**src/rtl/mul_iter_pkg.sv**
```systemverilog
// mul_iter_pkg
//   Shared definitions for the iterative multiplier: operation encodings,
//   FSM state encodings, step counts and a small magnitude helper.
//   No ports (package).
package mul_iter_pkg;

   // Operation encodings on the op input
   localparam logic [1:0] OP_MUL    = 2'b00;
   localparam logic [1:0] OP_MULH   = 2'b01;
   localparam logic [1:0] OP_MULHSU = 2'b10;
   localparam logic [1:0] OP_MULHU  = 2'b11;

   // Controller states
   typedef enum logic [1:0] {
      ST_IDLE = 2'd0,
      ST_BUSY = 2'd1,
      ST_DONE = 2'd2
   } state_t;

   // Iteration counter: holds 0..64
   localparam int unsigned CNT_W = 7;
   localparam logic [CNT_W-1:0] STEPS_D = 7'd64;  // full 64x64
   localparam logic [CNT_W-1:0] STEPS_W = 7'd32;  // MULW

   // Two's-complement magnitude. For the most-negative value the result is
   // 0x8000_0000_0000_0000, which is exact when read as unsigned.
   function automatic logic [63:0] magnitude(input logic [63:0] v, input logic neg);
      return neg ? (~v + 64'd1) : v;
   endfunction

endpackage

```
**src/rtl/mul_iter_add64_cla.sv**
```systemverilog
// cla4 / add64_cla
//   cla4      : 4-bit carry-lookahead adder unit.
//   add64_cla : 64-bit adder built from sixteen cla4 units with the block
//               carries chained between units.
//   Ports (add64_cla):
//     x, y  : 64-bit addends
//     cin   : carry in
//     f     : 64-bit sum
//     cout  : carry out of bit 63
module cla4 (
   input  logic [3:0] a,
   input  logic [3:0] b,
   input  logic       cin,
   output logic [3:0] s,
   output logic       cout
);
   logic [3:0] g;
   logic [3:0] p;
   logic [4:0] c;

   always_comb begin
      g    = a & b;
      p    = a ^ b;
      c[0] = cin;
      c[1] = g[0] | (p[0] & cin);
      c[2] = g[1] | (p[1] & g[0]) | (p[1] & p[0] & cin);
      c[3] = g[2] | (p[2] & g[1]) | (p[2] & p[1] & g[0]) | (p[2] & p[1] & p[0] & cin);
      c[4] = g[3] | (p[3] & g[2]) | (p[3] & p[2] & g[1]) | (p[3] & p[2] & p[1] & g[0])
           | (p[3] & p[2] & p[1] & p[0] & cin);
      s    = p ^ c[3:0];
      cout = c[4];
   end
endmodule

module add64_cla (
   input  logic [63:0] x,
   input  logic [63:0] y,
   input  logic        cin,
   output logic [63:0] f,
   output logic        cout
);
   logic [16:0] blk_c;

   assign blk_c[0] = cin;

   for (genvar gi = 0; gi < 16; gi++) begin : g_blk
      cla4 u_cla4 (
         .a    (x[gi*4 +: 4]),
         .b    (y[gi*4 +: 4]),
         .cin  (blk_c[gi]),
         .s    (f[gi*4 +: 4]),
         .cout (blk_c[gi+1])
      );
   end

   assign cout = blk_c[16];
endmodule

```
**src/rtl/mul_iter.sv**
```systemverilog
// mul_iter
//   Iterative radix-2 shift-add multiplier (RISC-V M style MUL/MULH/MULHSU/
//   MULHU/MULW). Operates on magnitudes, applies sign correction at the end.
//   XLEN is the operand/result width; the datapath is built for 64.
//   Ports:
//     clock, reset        : rising-edge clock, asynchronous active-high reset
//     in_valid / in_ready : request handshake (in_ready only in IDLE)
//     op, word            : operation select, word=1 selects MULW
//     src1, src2          : multiplicand, multiplier
//     flush               : abort, returns to IDLE on next edge
//     out_valid/out_ready : result handshake
//     result              : registered result
module mul_iter
   import mul_iter_pkg::*;
#(
   parameter int XLEN = 64
) (
   input  logic            clock,
   input  logic            reset,
   input  logic            in_valid,
   output logic            in_ready,
   input  logic [1:0]      op,
   input  logic            word,
   input  logic [XLEN-1:0] src1,
   input  logic [XLEN-1:0] src2,
   input  logic            flush,
   output logic            out_valid,
   input  logic            out_ready,
   output logic [XLEN-1:0] result
);

   state_t             state_q, state_d;
   logic [CNT_W-1:0]   count_q;
   logic [1:0]         op_q;
   logic               word_q;
   logic               neg_q;
   logic [63:0]        mcand_q;   // multiplicand magnitude
   logic [63:0]        acc_q;     // upper half of the running product
   logic [63:0]        mplier_q;  // multiplier, shifts out as product fills in
   logic [63:0]        result_q;

   logic               accept;
   logic               final_step;

   // ------------------------------------------------------------------
   // Operand preparation (used only on the accept edge)
   // ------------------------------------------------------------------
   logic [63:0] a_ext, b_ext, mag1, mag2;
   logic        signed1, signed2, neg1, neg2;

   always_comb begin
      a_ext   = word ? {{32{src1[31]}}, src1[31:0]} : src1;
      b_ext   = word ? {{32{src2[31]}}, src2[31:0]} : src2;
      // MULW is always signed x signed regardless of op
      signed1 = word || (op != OP_MULHU);
      signed2 = word || (op == OP_MUL) || (op == OP_MULH);
      neg1    = signed1 && a_ext[63];
      neg2    = signed2 && b_ext[63];
      mag1    = magnitude(a_ext, neg1);
      mag2    = magnitude(b_ext, neg2);
   end

   // ------------------------------------------------------------------
   // Shared adder: accumulate during steps, low-half negate on the final
   // cycle (~lo + 1); the carry out feeds the high-half increment.
   // ------------------------------------------------------------------
   logic [63:0] prod_lo, prod_hi;
   logic [63:0] add_x, add_y, add_f;
   logic        add_cin, add_cout;
   logic [63:0] fin_lo, fin_hi, res_sel;

   assign final_step = (state_q == ST_BUSY) && (count_q == '0);

   always_comb begin
      // After 32 steps a 32x32 product sits at bits [95:32] of {acc, mplier}
      if (word_q) begin
         prod_lo = {acc_q[31:0], mplier_q[63:32]};
         prod_hi = 64'd0;
      end else begin
         prod_lo = mplier_q;
         prod_hi = acc_q;
      end

      if (final_step) begin
         add_x   = ~prod_lo;
         add_y   = 64'd0;
         add_cin = 1'b1;
      end else begin
         add_x   = acc_q;
         add_y   = mplier_q[0] ? mcand_q : 64'd0;
         add_cin = 1'b0;
      end
   end

   add64_cla u_add (
      .x    (add_x),
      .y    (add_y),
      .cin  (add_cin),
      .f    (add_f),
      .cout (add_cout)
   );

   always_comb begin
      fin_lo = neg_q ? add_f : prod_lo;
      fin_hi = neg_q ? (~prod_hi + {63'd0, add_cout}) : prod_hi;
      if (word_q)
         res_sel = {{32{fin_lo[31]}}, fin_lo[31:0]};
      else if (op_q == OP_MUL)
         res_sel = fin_lo;
      else
         res_sel = fin_hi;
   end

   // ------------------------------------------------------------------
   // FSM: state register
   // ------------------------------------------------------------------
   assign accept = in_valid && (state_q == ST_IDLE) && !flush;

   always_ff @(posedge clock or posedge reset) begin
      if (reset)
         state_q <= ST_IDLE;
      else
         state_q <= state_d;
   end

   // FSM: next state (flush overrides everything)
   always_comb begin
      state_d = state_q;
      if (flush) begin
         state_d = ST_IDLE;
      end else begin
         unique case (state_q)
            ST_IDLE: if (accept)        state_d = ST_BUSY;
            ST_BUSY: if (count_q == '0) state_d = ST_DONE;
            ST_DONE: if (out_ready)     state_d = ST_IDLE;
            default:                    state_d = ST_IDLE;
         endcase
      end
   end

   // FSM: outputs (decoded from the state register only)
   always_comb begin
      in_ready  = (state_q == ST_IDLE);
      out_valid = (state_q == ST_DONE);
   end

   assign result = result_q;

   // ------------------------------------------------------------------
   // Datapath registers
   // ------------------------------------------------------------------
   always_ff @(posedge clock or posedge reset) begin
      if (reset) begin
         count_q  <= '0;
         op_q     <= OP_MUL;
         word_q   <= 1'b0;
         neg_q    <= 1'b0;
         mcand_q  <= '0;
         acc_q    <= '0;
         mplier_q <= '0;
         result_q <= '0;
      end else if (flush) begin
         count_q  <= '0;
         result_q <= '0;
      end else begin
         unique case (state_q)
            ST_IDLE: begin
               if (accept) begin
                  op_q     <= op;
                  word_q   <= word;
                  neg_q    <= neg1 ^ neg2;
                  mcand_q  <= mag1;
                  mplier_q <= mag2;
                  acc_q    <= '0;
                  count_q  <= word ? STEPS_W : STEPS_D;
               end
            end
            ST_BUSY: begin
               if (count_q != '0) begin
                  // Shift {cout, sum, mplier} right by one
                  acc_q    <= {add_cout, add_f[63:1]};
                  mplier_q <= {add_f[0], mplier_q[63:1]};
                  count_q  <= count_q - 1'b1;
               end else begin
                  result_q <= res_sel;
               end
            end
            default: ;
         endcase
      end
   end

endmodule

```
**config.mk**
```make
export PLATFORM = asap7
export DESIGN_NAME = mul_iter
export DESIGN_NICKNAME = d
export VERILOG_FILES = /design/src/rtl/mul_iter_pkg.sv /design/src/rtl/mul_iter_add64_cla.sv /design/src/rtl/mul_iter.sv
export SDC_FILE = /design/constraint.sdc
export NUM_CORES = 1
export LEC_CHECK = 0
export BUFFER_PORTS_ARGS = -buffer_cell BUFx4_ASAP7_75t_R
export CAP_MARGIN = 5
export CORE_ASPECT_RATIO = 0.8
export CORE_MARGIN = 3
export CORE_UTILIZATION = 55
export CORNER = TC
export DETAILED_ROUTE_END_ITERATION = 12
export MAX_ROUTING_LAYER = M5
export PLACE_DENSITY = 0.86
export SLEW_MARGIN = 20
export SYNTH_ARGS = -nofsm -noshare
export SYNTH_HDL_FRONTEND = slang
export SYNTH_HIERARCHICAL = 1
export SYNTH_MINIMUM_KEEP_SIZE = 0
export SYNTH_SLANG_ARGS = --single-unit
export TNS_END_PERCENT = 50
```
**constraint.sdc**
```tcl
# times in ps, capacitances in fF
create_clock -name clock -period 2760 [get_ports clock]
set_clock_uncertainty 5 [all_clocks]
set_input_delay 690 -clock clock [delete_from_list [all_inputs] [get_ports clock]]
set_output_delay 690 -clock clock [all_outputs]
set_load 2 [all_outputs]
```
==> results of run 1 <==
registers in the layout, indices dropped and copies added (netlist names), 2 cells and up:
signal / cells
acc_q: 64
mcand_q: 64
mplier_q: 64
result: 64
count_q: 7
op_q: 2
state_q: 2
power groups by stage:
stage	clock [W]	sequential (W)	combinational, W
2_1_floorplan	0	0.000213	0.000603
4_1_cts	0.0000903	0.000226	0.000718
6_report	0.0000910	0.000228	0.000746
3_5_place_dp	0	0.000228	0.000716
5_1_grt	0.0000937	0.000229	0.000760
3_3_place_gp	0	0.000227	0.000706
layer usage:
layer	track usage, %	vias up
M1	-	10180
M2	29.64	15910
M3	21.35	3957
M4	8.065	313
M5	2.390	0
M6	-	0
M7	-	-
through the flow:
stage          TNS [ps]  hold WS (ps)
2_1_floorplan         0         49.76
3_3_place_gp          0         51.91
3_5_place_dp     -51.93         52.58
4_1_cts               0         52.12
5_1_grt               0         53.59
6_report              0         51.79
worst max-delay path: cells and delay by family (launching register included):
| kind | cells | cell delay [ps] |
|---|---|---|
| compound gates | 3 | 106 |
| xor+xnor | 1 | 26 |
| fa+ha+maj | 64 | 2020 |
| buf+inv | 16 | 241 |
| flops | 1 | 65 |
| simple gates | 7 | 213 |
cells in the final DEF (no fill, tap or decap), types with 34 or more instances in the layout:
| cell type | count |
|---|---|
| AO21x1 | 343 |
| DFFASRHQNx1 | 269 |
| TIEHIx1 | 269 |
| INVx1 | 240 |
| OA21x2 | 231 |
| BUFx4 | 201 |
| NAND2x1 | 166 |
| XNOR2x2 | 157 |
| OA211x2 | 130 |
| NOR2x1 | 112 |
| AO32x1 | 109 |
| AND2x2 | 104 |
| OR3x1 | 95 |
| AOI21x1 | 75 |
| AND3x1 | 60 |
| AND4x1 | 48 |
| MAJx2 | 48 |
| XOR2x2 | 46 |
| OR2x2 | 44 |
| OR4x1 | 43 |
| OR5x1 | 35 |
| OAI21x1 | 34 |
logic make-up (layout without fill, tap and decap cells):
group                    after synthesis  after routing  share of synthesized area [%]
XOR/XNOR                             223            223                          10.19
other                                  1            269                        0.01237
adder cells (fa/ha/maj)               80             80                          3.628
flip-flops                           269            269                          28.83
buffers and inverters                468            526                          7.651
AND/OR/NAND/NOR                      724            724                          18.72
AO/OA/AOI/OAI                       1015           1016                          30.96
final timing paths:
kind / from / end / slack, ps
max: count_q[2] / result[40] / 53
min: result[14] / result[14] / 52
max reg2reg: count_q[2] / result[40] / 53
min reg2reg: result[14] / result[14] / 52
max in group asynchronous: reset / mcand_q[56] / 1796
min in group asynchronous: reset / result[6] / 618
Yosys cell counts, types with 49 or more instances:
master / n
AND3x1: 61
AO32x1: 109
DFFASRHQNx1: 269
AND4x1: 49
AOI21x1: 75
INVx1: 246
NOR2x1: 112
OA21x2: 230
OR3x1: 95
AND2x2: 104
OA211x2: 130
XNOR2x2: 157
AO21x1: 344
NAND2x1: 167
BUFx2: 218
repair_timing:
item / in CTS / in global routing
setup endpoints to repair: 12 / 52
gates resized for setup: 1 / 6
setup buffers: 0 / 10
cloned: 0 / 1
pin swaps: 0 / 3
final cells by class:
| cell class | instances | area [um^2] |
|---|---|---|
| clock buffer | 23 | 6.022 |
| inverter | 246 | 10.88 |
| fill | 3055 | 243.8 |
| timing repair buffer | 251 | 28.01 |
| sequential | 269 | 102.0 |
| tie | 269 | 11.77 |
| tap | 208 | 6.065 |
| clock inverter | 6 | 0.6415 |
| multi-input combinational | 2043 | 225.0 |
==> impl_metrics.csv, run 1 <==
group,metric,value,unit
floorplan,core_outline_area,634.1,um^2
route,drt-initial-drc-count,1373,
cts,post_cts_hold_buffer_count,0,
floorplan,std_cell_rows,83,
pwr,clkPwrFrac,8.5,%
finish,finalCoreUtilization,61.56,%
sta,relSlewSlack,17.83,%
yosys,synthDominantCellAreaShare,28.83,%
setup_path,critPathSlowestCell,"DFFASRHQNx1",
yosys,synthesized_netlist_cell_count,2780,
cts,number_of_sinks_handled_by_clock_tree_synthesis,269,
pwr,power.combinational.fraction,70.1,%
placed_design,buffers_on_ports,201,
pwr,p_total,0.001065,W
global_routing,grt_pass1_vias,25280,
global_routing,grt_use_total,16.18,%
finish,areaGrowthSynthToFinish,10.37,%
cts,clock_latency,96,ps
yosys,postSynth.topFlopCell,"DFFASRHQNx1",
setup_path,critPathMostFrequentCell,"MAJx2",
yosys,synth.yosys.warnings,49,
route,route.m3.wl,4.489,mm
cts,htree_levels,1,
yosys,synth.largest_area_cell,"DFFASRHQNx1",
pwr,power_frac_seq,21.4,%
setup_path,critical-path-max-stage-delay,65,ps
job,max_cap_viol_count,0,
yosys,synthesis.area_per_instance,0.1272,um^2
placed_design,numPlacedInstances,3264,
sta,fin_crit,2707,ps
cts,cts_tree,"done",
placed_design,dp_hpwl,8.362,mm
setup_path,cp_data_arrival_time,2783,ps
worst_hold_path,min_path_type,"register to register",
floorplan,die_area,985.2,um^2
floorplan,initial_utilization,55.78,%
route,antenna_violating_nets_post_route,0,
sta,final_min_period_over_clock_period,98.08,%
floorplan,die_height,28.68,um
pwr,cellInternalPower,0.0005702,W
pwr,net-switching-power,0.0004940,W
setup_path,timing.critical_path.from_type,"register",
sta,tightestPinTransition,262.9,ps
sta,post-route-worst-setup-slack,52.90,ps
route,detail_route.vias_per_cell,9.158,
global_routing,maximum_number_of_pins_on_one_net_before_global_route_repair,143,
outcome,status,"completed",
yosys,synth_top_cells_by_area,"DFFASRHQNx1 29%, AO21x1 8.5%, XNOR2x2 7.1%",
finish,layout-drive-gt1-share,34.92,%
setup_path,r2r.worst_path.cells,91,
finish,nNetsFinal,3265,
placed_design,dpl-instance-area,378.8,um^2
pwr,cellPowerDensity,2727,nW/um^2
sta,maxClockFrequency,0.3694,GHz
pwr,switch_share,46.41,%
route,detailroute.via_count,30360,
route,top_layer,"M5",
sta,final-max-slew-violation-count,0,
yosys,yosys_register_bits,269,
cts,clk_pin_slew_worst_paths,17,ps
route,wl,10.83,mm
sta,finalHoldViolCount,0,
yosys,synth_cell_area,353.7,um^2
sta,finalSetupViolations,0,
cts,ctsRootBufferMaster,"BUFx8",
pwr,worst_ir_drop_vdd,1225,uV
cts,cts_buffers,17,
placed_design,gp_congestion,0.8227,
setup_path,timing.critical_path.to_type,"register",
route,route.detailed.wl_per_inst,3.266,um
route,drc_violations_left,0,
route,m2_routed_wirelength_after_detailed_routing,3.255,mm
pwr,p_leak,302.4,nW
setup_path,timing_worst_setup_path_type,"register to register",
sta,rsz0062_at_grt,"no",
finish,finish.instance_area,390.4,um^2
yosys,postSynth.asyncResetShare,100.0,%
yosys,synth_cell_types,41,
global_routing,overflow_after_grt,0,
finish,diodes,0,
yosys,synth_sequential_area_ratio,28.83,%
route,wl_m4,2.702,mm
cts,clockBufferDepth,3,
placed_design,dpl_worst_slack,-19.87,ps
finish,fin_cells,3315,
setup_path,worst-path-max-fanout,17,
worst_hold_path,hold_depth,1,
floorplan,dieWidth,34.35,um
setup_path,timing.critical_path.required,2836,ps
route,detail_route.first_pass.iterations,6,
floorplan,pin_count,202,
global_routing,global_route_wire_length_before_repair,15.65,mm
No activity file was read; power rests on OpenSTA's default activity.
==> inputs of run 2 (changes only) <==
Settings changed: ABC_AREA set to 1, PLACE_DENSITY 0.86 to 0.85.
==> run 2 against run 1 <==
Non-clock buffer count decreased by 10. Worst hold slack got worse by 0.28 ps. Clock power decreased by 2.3%. Worst setup slack improved by 66 ps.
==> impl_metrics.csv, run 2 <==
group,metric,value,unit
yosys,synth.yosys.warnings,49,
floorplan,std_cell_rows,88,
sta,finalHoldViolCount,0,
global_routing,global_route_wire_length_before_repair,16.01,mm
cts,clock_latency,91,ps
setup_path,critPathMostFrequentCell,"NAND2x1",
cts,clk_pin_slew_worst_paths,17,ps
finish,mostFrequentLayoutCell,"NOR2x1",
route,route.detailed.wl_per_inst,2.764,um
yosys,yosys.cell_count.top_type,"NOR2x1",
cts,number_of_sinks_handled_by_clock_tree_synthesis,269,
yosys,synth_sequential_area_ratio,25.56,%
sta,final-max-slew-violation-count,0,
pwr,p_leak,310.9,nW
sta,rsz0062_at_grt,"no",
yosys,postSynth.topFlopCell,"DFFASRHQNx1",
floorplan,initial_utilization,55.82,%
cts,cts_tree,"done",
global_routing,maximum_number_of_pins_on_one_net_before_global_route_repair,132,
yosys,synth_top_cells_by_area,"DFFASRHQNx1 26%, NOR2x1 10%, NAND2x1 9.7%",
floorplan,pin_count,202,
route,drc_violations_left,0,
yosys,synth_cell_types,46,
placed_design,dp_hpwl,8.704,mm
route,detail_route.vias_per_cell,8.020,
yosys,synth.largest_area_cell,"DFFASRHQNx1",
cts,cts_buffers,16,
route,detail_route.first_pass.iterations,7,
sta,fin_crit,2642,ps
global_routing,globalRoute.busiestLayer,"M2",
global_routing,grt_pass1_vias,26880,
route,drt-initial-drc-count,830,
setup_path,timing.critical_path.required,2818,ps
sta,maxClockFrequency,0.3786,GHz
pwr,p_total,0.001173,W
sta,tightestPinTransition,261.7,ps
yosys,synth_cell_area,398.9,um^2
yosys,synthDominantCellAreaShare,25.56,%
worst_hold_path,min_path_type,"register to register",
pwr,cellPowerDensity,2709,nW/um^2
sta,finalSetupViolations,0,
setup_path,timing.critical_path.to_type,"register",
global_routing,grt_util_m2,29.67,%
yosys,synthesized_netlist_cell_count,3396,
finish,register_area,102.0,um^2
setup_path,worst-path-max-fanout,9,
job,max_cap_viol_count,0,
floorplan,die_height,30.09,um
sta,final_min_period_over_clock_period,95.71,%
setup_path,cp_data_arrival_time,2699,ps
setup_path,critPathSlowestCell,"DFFASRHQNx1",
sta,totalNegativeSetupSlack,0,ps
floorplan,dieWidth,36.11,um
placed_design,numPlacedInstances,3917,
floorplan,die_area,1087,um^2
route,detailroute.via_count,31740,
sta,relSlewSlack,18.22,%
yosys,yosys_register_bits,269,
global_routing,m3_resource_use_gr,19.51,%
finish,nNetsFinal,3895,
setup_path,critPathBufInv,18,
finish,layout.cells.most_common_list,"453 x NOR2x1, 444 x NAND2x1, 365 x INVx1, 336 x AO21x1",
cts,clockBufferDepth,3,
setup_path,critical-path-max-stage-delay,76,ps
finish,fin_cells,3958,
global_routing,grt_use_total,15.08,%
finish,multi_input_comb_area,261.6,um^2
pwr,worst_ir_drop_vdd,1325,uV
cts,htree_levels,1,
route,wl,10.94,mm
finish,areaGrowthSynthToFinish,8.486,%
global_routing,overflow_after_grt,0,
floorplan,core_outline_area,714.7,um^2
yosys,synthesis.area_per_instance,0.1175,um^2
outcome,status,"completed",
placed_design,gp_congestion,0.7317,
finish,final.fill_count,3767,
placed_design,buffers_on_ports,201,
setup_path,critPathTopFamily,"simple AND/OR/NAND/NOR gates",
global_routing,groute.layer.m4.usage,6.471,%
route,antenna_violating_nets_post_route,0,
finish,layout-drive-gt1-share,19.94,%
cts,ctsRootBufferMaster,"BUFx8",
setup_path,timing_worst_setup_path_type,"register to register",
yosys,postSynth.asyncResetShare,100.0,%
setup_path,timing.critical_path.from_type,"register",
yosys,synthTopCellsByCount,"454 x NOR2x1, 444 x NAND2x1, 371 x INVx1",
finish,diodes,0,
## run 2: changes by cell type after synthesis, sizes merged, moves of 61 or more
cell / previous run / this run
AND3: 61 / 122
OA21: 230 / 111
OAI21: 34 / 223
OR3: 95 / 27
NAND2: 167 / 450
NOR2: 112 / 463
AOI21: 75 / 216
XNOR2: 177 / 58
INV: 246 / 414
OA211: 130 / 6
## run 2: where the power goes
part           total (W)  internal, W  switching [W]
clock network  0.0000889    0.0000459      0.0000429
logic           0.000862     0.000343       0.000519
registers       0.000221     0.000169      0.0000521
## run 2: logic make-up (layout without fill, tap and decap cells)
kind of cell	count (synthesis)	in the layout	synth area share, %
compound gates	1038	1038	28.02
xor+xnor	147	147	6.005
fa+ha+maj	32	32	1.637
buf+inv	610	683	8.866
flops	269	269	25.56
other cells	1	269	0.01096
simple gates	1299	1299	29.90
## run 2: final timing paths
check	startpoint	end	slack, ps	depth (start not counted)
setup / recovery	count_q[0]	result[44]	118	115
hold / removal	mcand_q[8]	mcand_q[8]	52	1
setup reg to reg	count_q[0]	result[44]	118	115
hold reg to reg	mcand_q[8]	mcand_q[8]	52	1
max in group asynchronous	reset	result[20]	1902	5
min in group asynchronous	reset	state_q[1]	618	2
## run 2: layout make-up
type | count | area share [%]
Tap cell | 221 | 1.489
Clock inverter | 6 | 0.1213
Sequential cell | 269 | 23.56
Multi-Input combinational cell | 2516 | 60.45
Clock buffer | 22 | 1.368
Inverter | 414 | 4.403
Tie cell | 269 | 2.719
Timing Repair Buffer | 241 | 5.892
## run 2: per-stage QoR
step	setup WS, ps	hold slack (ps)	util [%]	instance area (um^2)
2_1_floorplan	272.4	49.65	-	410.7
3_3_place_gp	168.8	51.37	59.30	423.8
3_5_place_dp	99.68	52.36	59.36	424.2
4_1_cts	84.80	51.73	60.26	430.7
5_1_grt	17.02	53.76	60.56	432.8
6_report	118.5	51.51	60.56	432.8
## run 2: repair_timing
| action | in CTS | in global routing |
|---|---|---|
| hold buffers | 0 | 0 |
| setup buffers | 0 | 10 |
| endpoints found under the setup margin | 0 | 45 |
| gates resized for setup | 0 | 1 |
## run 2: layer usage
layer,wire [um],vias up
M6,0,0
M2,3663,16910
M5,228,0
M4,2543,210
M7,0,-
M3,4503,3240
M1,-,11380
==> inputs of run 3 (changes only) <==
Settings changed: CORE_MARGIN 3 to not set, CORE_UTILIZATION 55 to 56, PLACE_DENSITY 0.85 to 0.86.
==> run 3 against run 2 <==
Die area is 24% lower. Critical path depth unchanged. Via count fell by 0.46%. Total power shrank 0.17%. Clock-buffer cell count is 2 higher. Worst hold slack got worse by 0.58 ps. Non-clock buffer count fell by 5.
==> impl_metrics.csv, run 3 (same netlist as run 2, synthesis figures left out) <==
group,metric,value,unit
cts,cts_buffers,16,
cts,htree_levels,1,
pwr,cellPowerDensity,2710,nW/um^2
finish,mostFrequentLayoutCell,"NOR2x1",
route,detailroute.via_count,31600,
finish,areaGrowthSynthToFinish,8.256,%
setup_path,worst-r2r-setup-slack,99,ps
setup_path,critical_path_cell_count,115,
setup_path,critPathMostFrequentCell,"NAND2x1",
placed_design,numPlacedInstances,3915,
sta,finalSetupViolations,0,
floorplan,die_area,823.8,um^2
outcome,status,"completed",
pwr,worst_ir_drop_vdd,1245,uV
route,drc_violations_left,0,
global_routing,grt_use_total,19.58,%
worst_hold_path,min_path_type,"register to register",
placed_design,dpl-instance-area,423.7,um^2
cts,cts_tree,"done",
cts,clockBufferDepth,3,
worst_hold_path,hold_depth,1,
finish,final.fill_count,3744,
sta,tightestPinTransition,273.8,ps
cts,post_cts_hold_buffer_count,0,
route,drt-initial-drc-count,959,
sta,fin_crit,2661,ps
sta,finalHoldViolCount,0,
floorplan,die_height,25.87,um
job,max_cap_viol_count,0,
setup_path,critPathTopFamily,"simple AND/OR/NAND/NOR gates",
pwr,p_total,0.001170,W
placed_design,gp_congestion,0.7574,
route,detail_route.vias_per_cell,7.998,
global_routing,globalRoute.busiestLayer,"M2",
finish,diodes,0,
setup_path,timing.critical_path.from_type,"register",
global_routing,m3_resource_use_gr,25.65,%
finish,layout-drive-gt1-share,19.79,%
floorplan,std_cell_rows,88,
cts,clock_latency,91,ps
sta,final_min_period_over_clock_period,96.41,%
sta,relSlewSlack,14.43,%
worst_hold_path,min_from,"mplier_q[49]",
route,wl,10.51,mm
setup_path,timing_worst_setup_path_type,"register to register",
global_routing,overflow_after_grt,0,
route,route.detailed.wl_per_inst,2.660,um
global_routing,groute.layer.m4.usage,8.209,%
global_routing,global_route_wire_length_before_repair,15.66,mm
global_routing,grt_util_m2,39.35,%
global_routing,maximum_number_of_pins_on_one_net_before_global_route_repair,107,
finish,nNetsFinal,3890,
cts,clk_pin_slew_worst_paths,18,ps
floorplan,pin_count,202,
setup_path,worst-path-max-fanout,10,
floorplan,core_outline_area,708.2,um^2
route,antenna_violating_nets_post_route,0,
worst_hold_path,worst_hold_path.endpoint,"mplier_q[49]",
setup_path,timing.critical_path.to_type,"register",
cts,number_of_sinks_handled_by_clock_tree_synthesis,269,
setup_path,cp_data_arrival_time,2719,ps
finish,finish.instance_area,431.9,um^2
setup_path,rr_endpoint,"result[44]",
setup_path,reg2reg_start,"count_q[0]",
floorplan,dieWidth,31.84,um
setup_path,r2r.worst_path.cells,115,
finish,fin_cells,3951,
setup_path,timing.critical_path.required,2818,ps
sta,final-max-slew-violation-count,0,
route,detail_route.first_pass.iterations,4,
placed_design,dp_hpwl,8.309,mm
setup_path,critical-path-max-stage-delay,74,ps
setup_path,critPathBufInv,18,
global_routing,grt_pass1_vias,26970,
pwr,p_leak,309.8,nW
floorplan,initial_utilization,56.33,%
placed_design,buffers_on_ports,201,
finish,layout.cells.most_common_list,"453 x NOR2x1, 444 x NAND2x1, 365 x INVx1, 336 x AO21x1",
cts,ctsRootBufferMaster,"BUFx8",
sta,maxClockFrequency,0.3758,GHz
setup_path,critPathSlowestCell,"DFFASRHQNx1",
[run 3: cell types whose count changed in the layout (fill, tap and decap cells not counted)]
cell     change
BUFx12       -1
BUFx16f      +1
BUFx2        +2
BUFx24       -1
BUFx3        -4
BUFx6f       +1
BUFx8        -1
INVx3        -3
INVx6        -1
[run 3: per-layer routing]
metal / part of all wire [%] / wire length, um
M2: 33 / 3517
M4: 23 / 2406
M7: 0 / 0
M5: 1.6 / 170
M6: 0 / 0
M3: 42 / 4416
[run 3: worst max path at each step]
stage / start / endpoint / slack, ps
final: count_q[0] / result[44] / 99
after global routing: count_q[0] / result[62] / -2
after CTS: count_q[0] / result[44] / 78
after detailed placement: count_q[0] / result[44] / 95
after global placement: count_q[0] / result[44] / 168
after floorplan: count_q[0] / result[44] / 272
[run 3: cell type report]
type | instances | area, um^2 | share of cell area, %
inverter | 414 | 19.06 | 4.412
tie | 269 | 11.77 | 2.724
clock buffer | 24 | 6.094 | 1.411
sequential | 269 | 102.0 | 23.61
clock inverter | 2 | 0.1895 | 0.04389
tap | 221 | 6.444 | 1.492
timing repair buffer | 236 | 24.74 | 5.729
multi-input combinational | 2516 | 261.6 | 60.58
[run 3: metrics by stage]
| step | hold WS, ps | setup WS (ps) | TNS (ps) | util (%) |
|---|---|---|---|---|
| global route | 53.23 | -1.742 | -3.426 | 60.98 |
| global placement | 51.21 | 167.6 | 0 | 59.83 |
| CTS | 51.19 | 78.03 | 0 | 60.72 |
| detailed placement | 51.71 | 94.78 | 0 | 59.83 |
| floorplan | 49.65 | 272.4 | 0 | - |
| finish | 50.93 | 99.17 | 0 | 60.98 |
[run 3: timing repair]
| item | in CTS | in global routing |
|---|---|---|
| endpoints found under the hold margin | 0 | 0 |
| setup endpoints to repair | 0 | 46 |
| setup buffers | 0 | 6 |
| resized for setup | 0 | 1 |
[run 3: power by group]
part | internal (W) | switching [W] | total (W)
clock | 0.0000463 | 0.0000421 | 0.0000883
sequential | 0.000169 | 0.0000528 | 0.000222
combinational | 0.000342 | 0.000517 | 0.000860
total | 0.000558 | 0.000612 | 0.00117
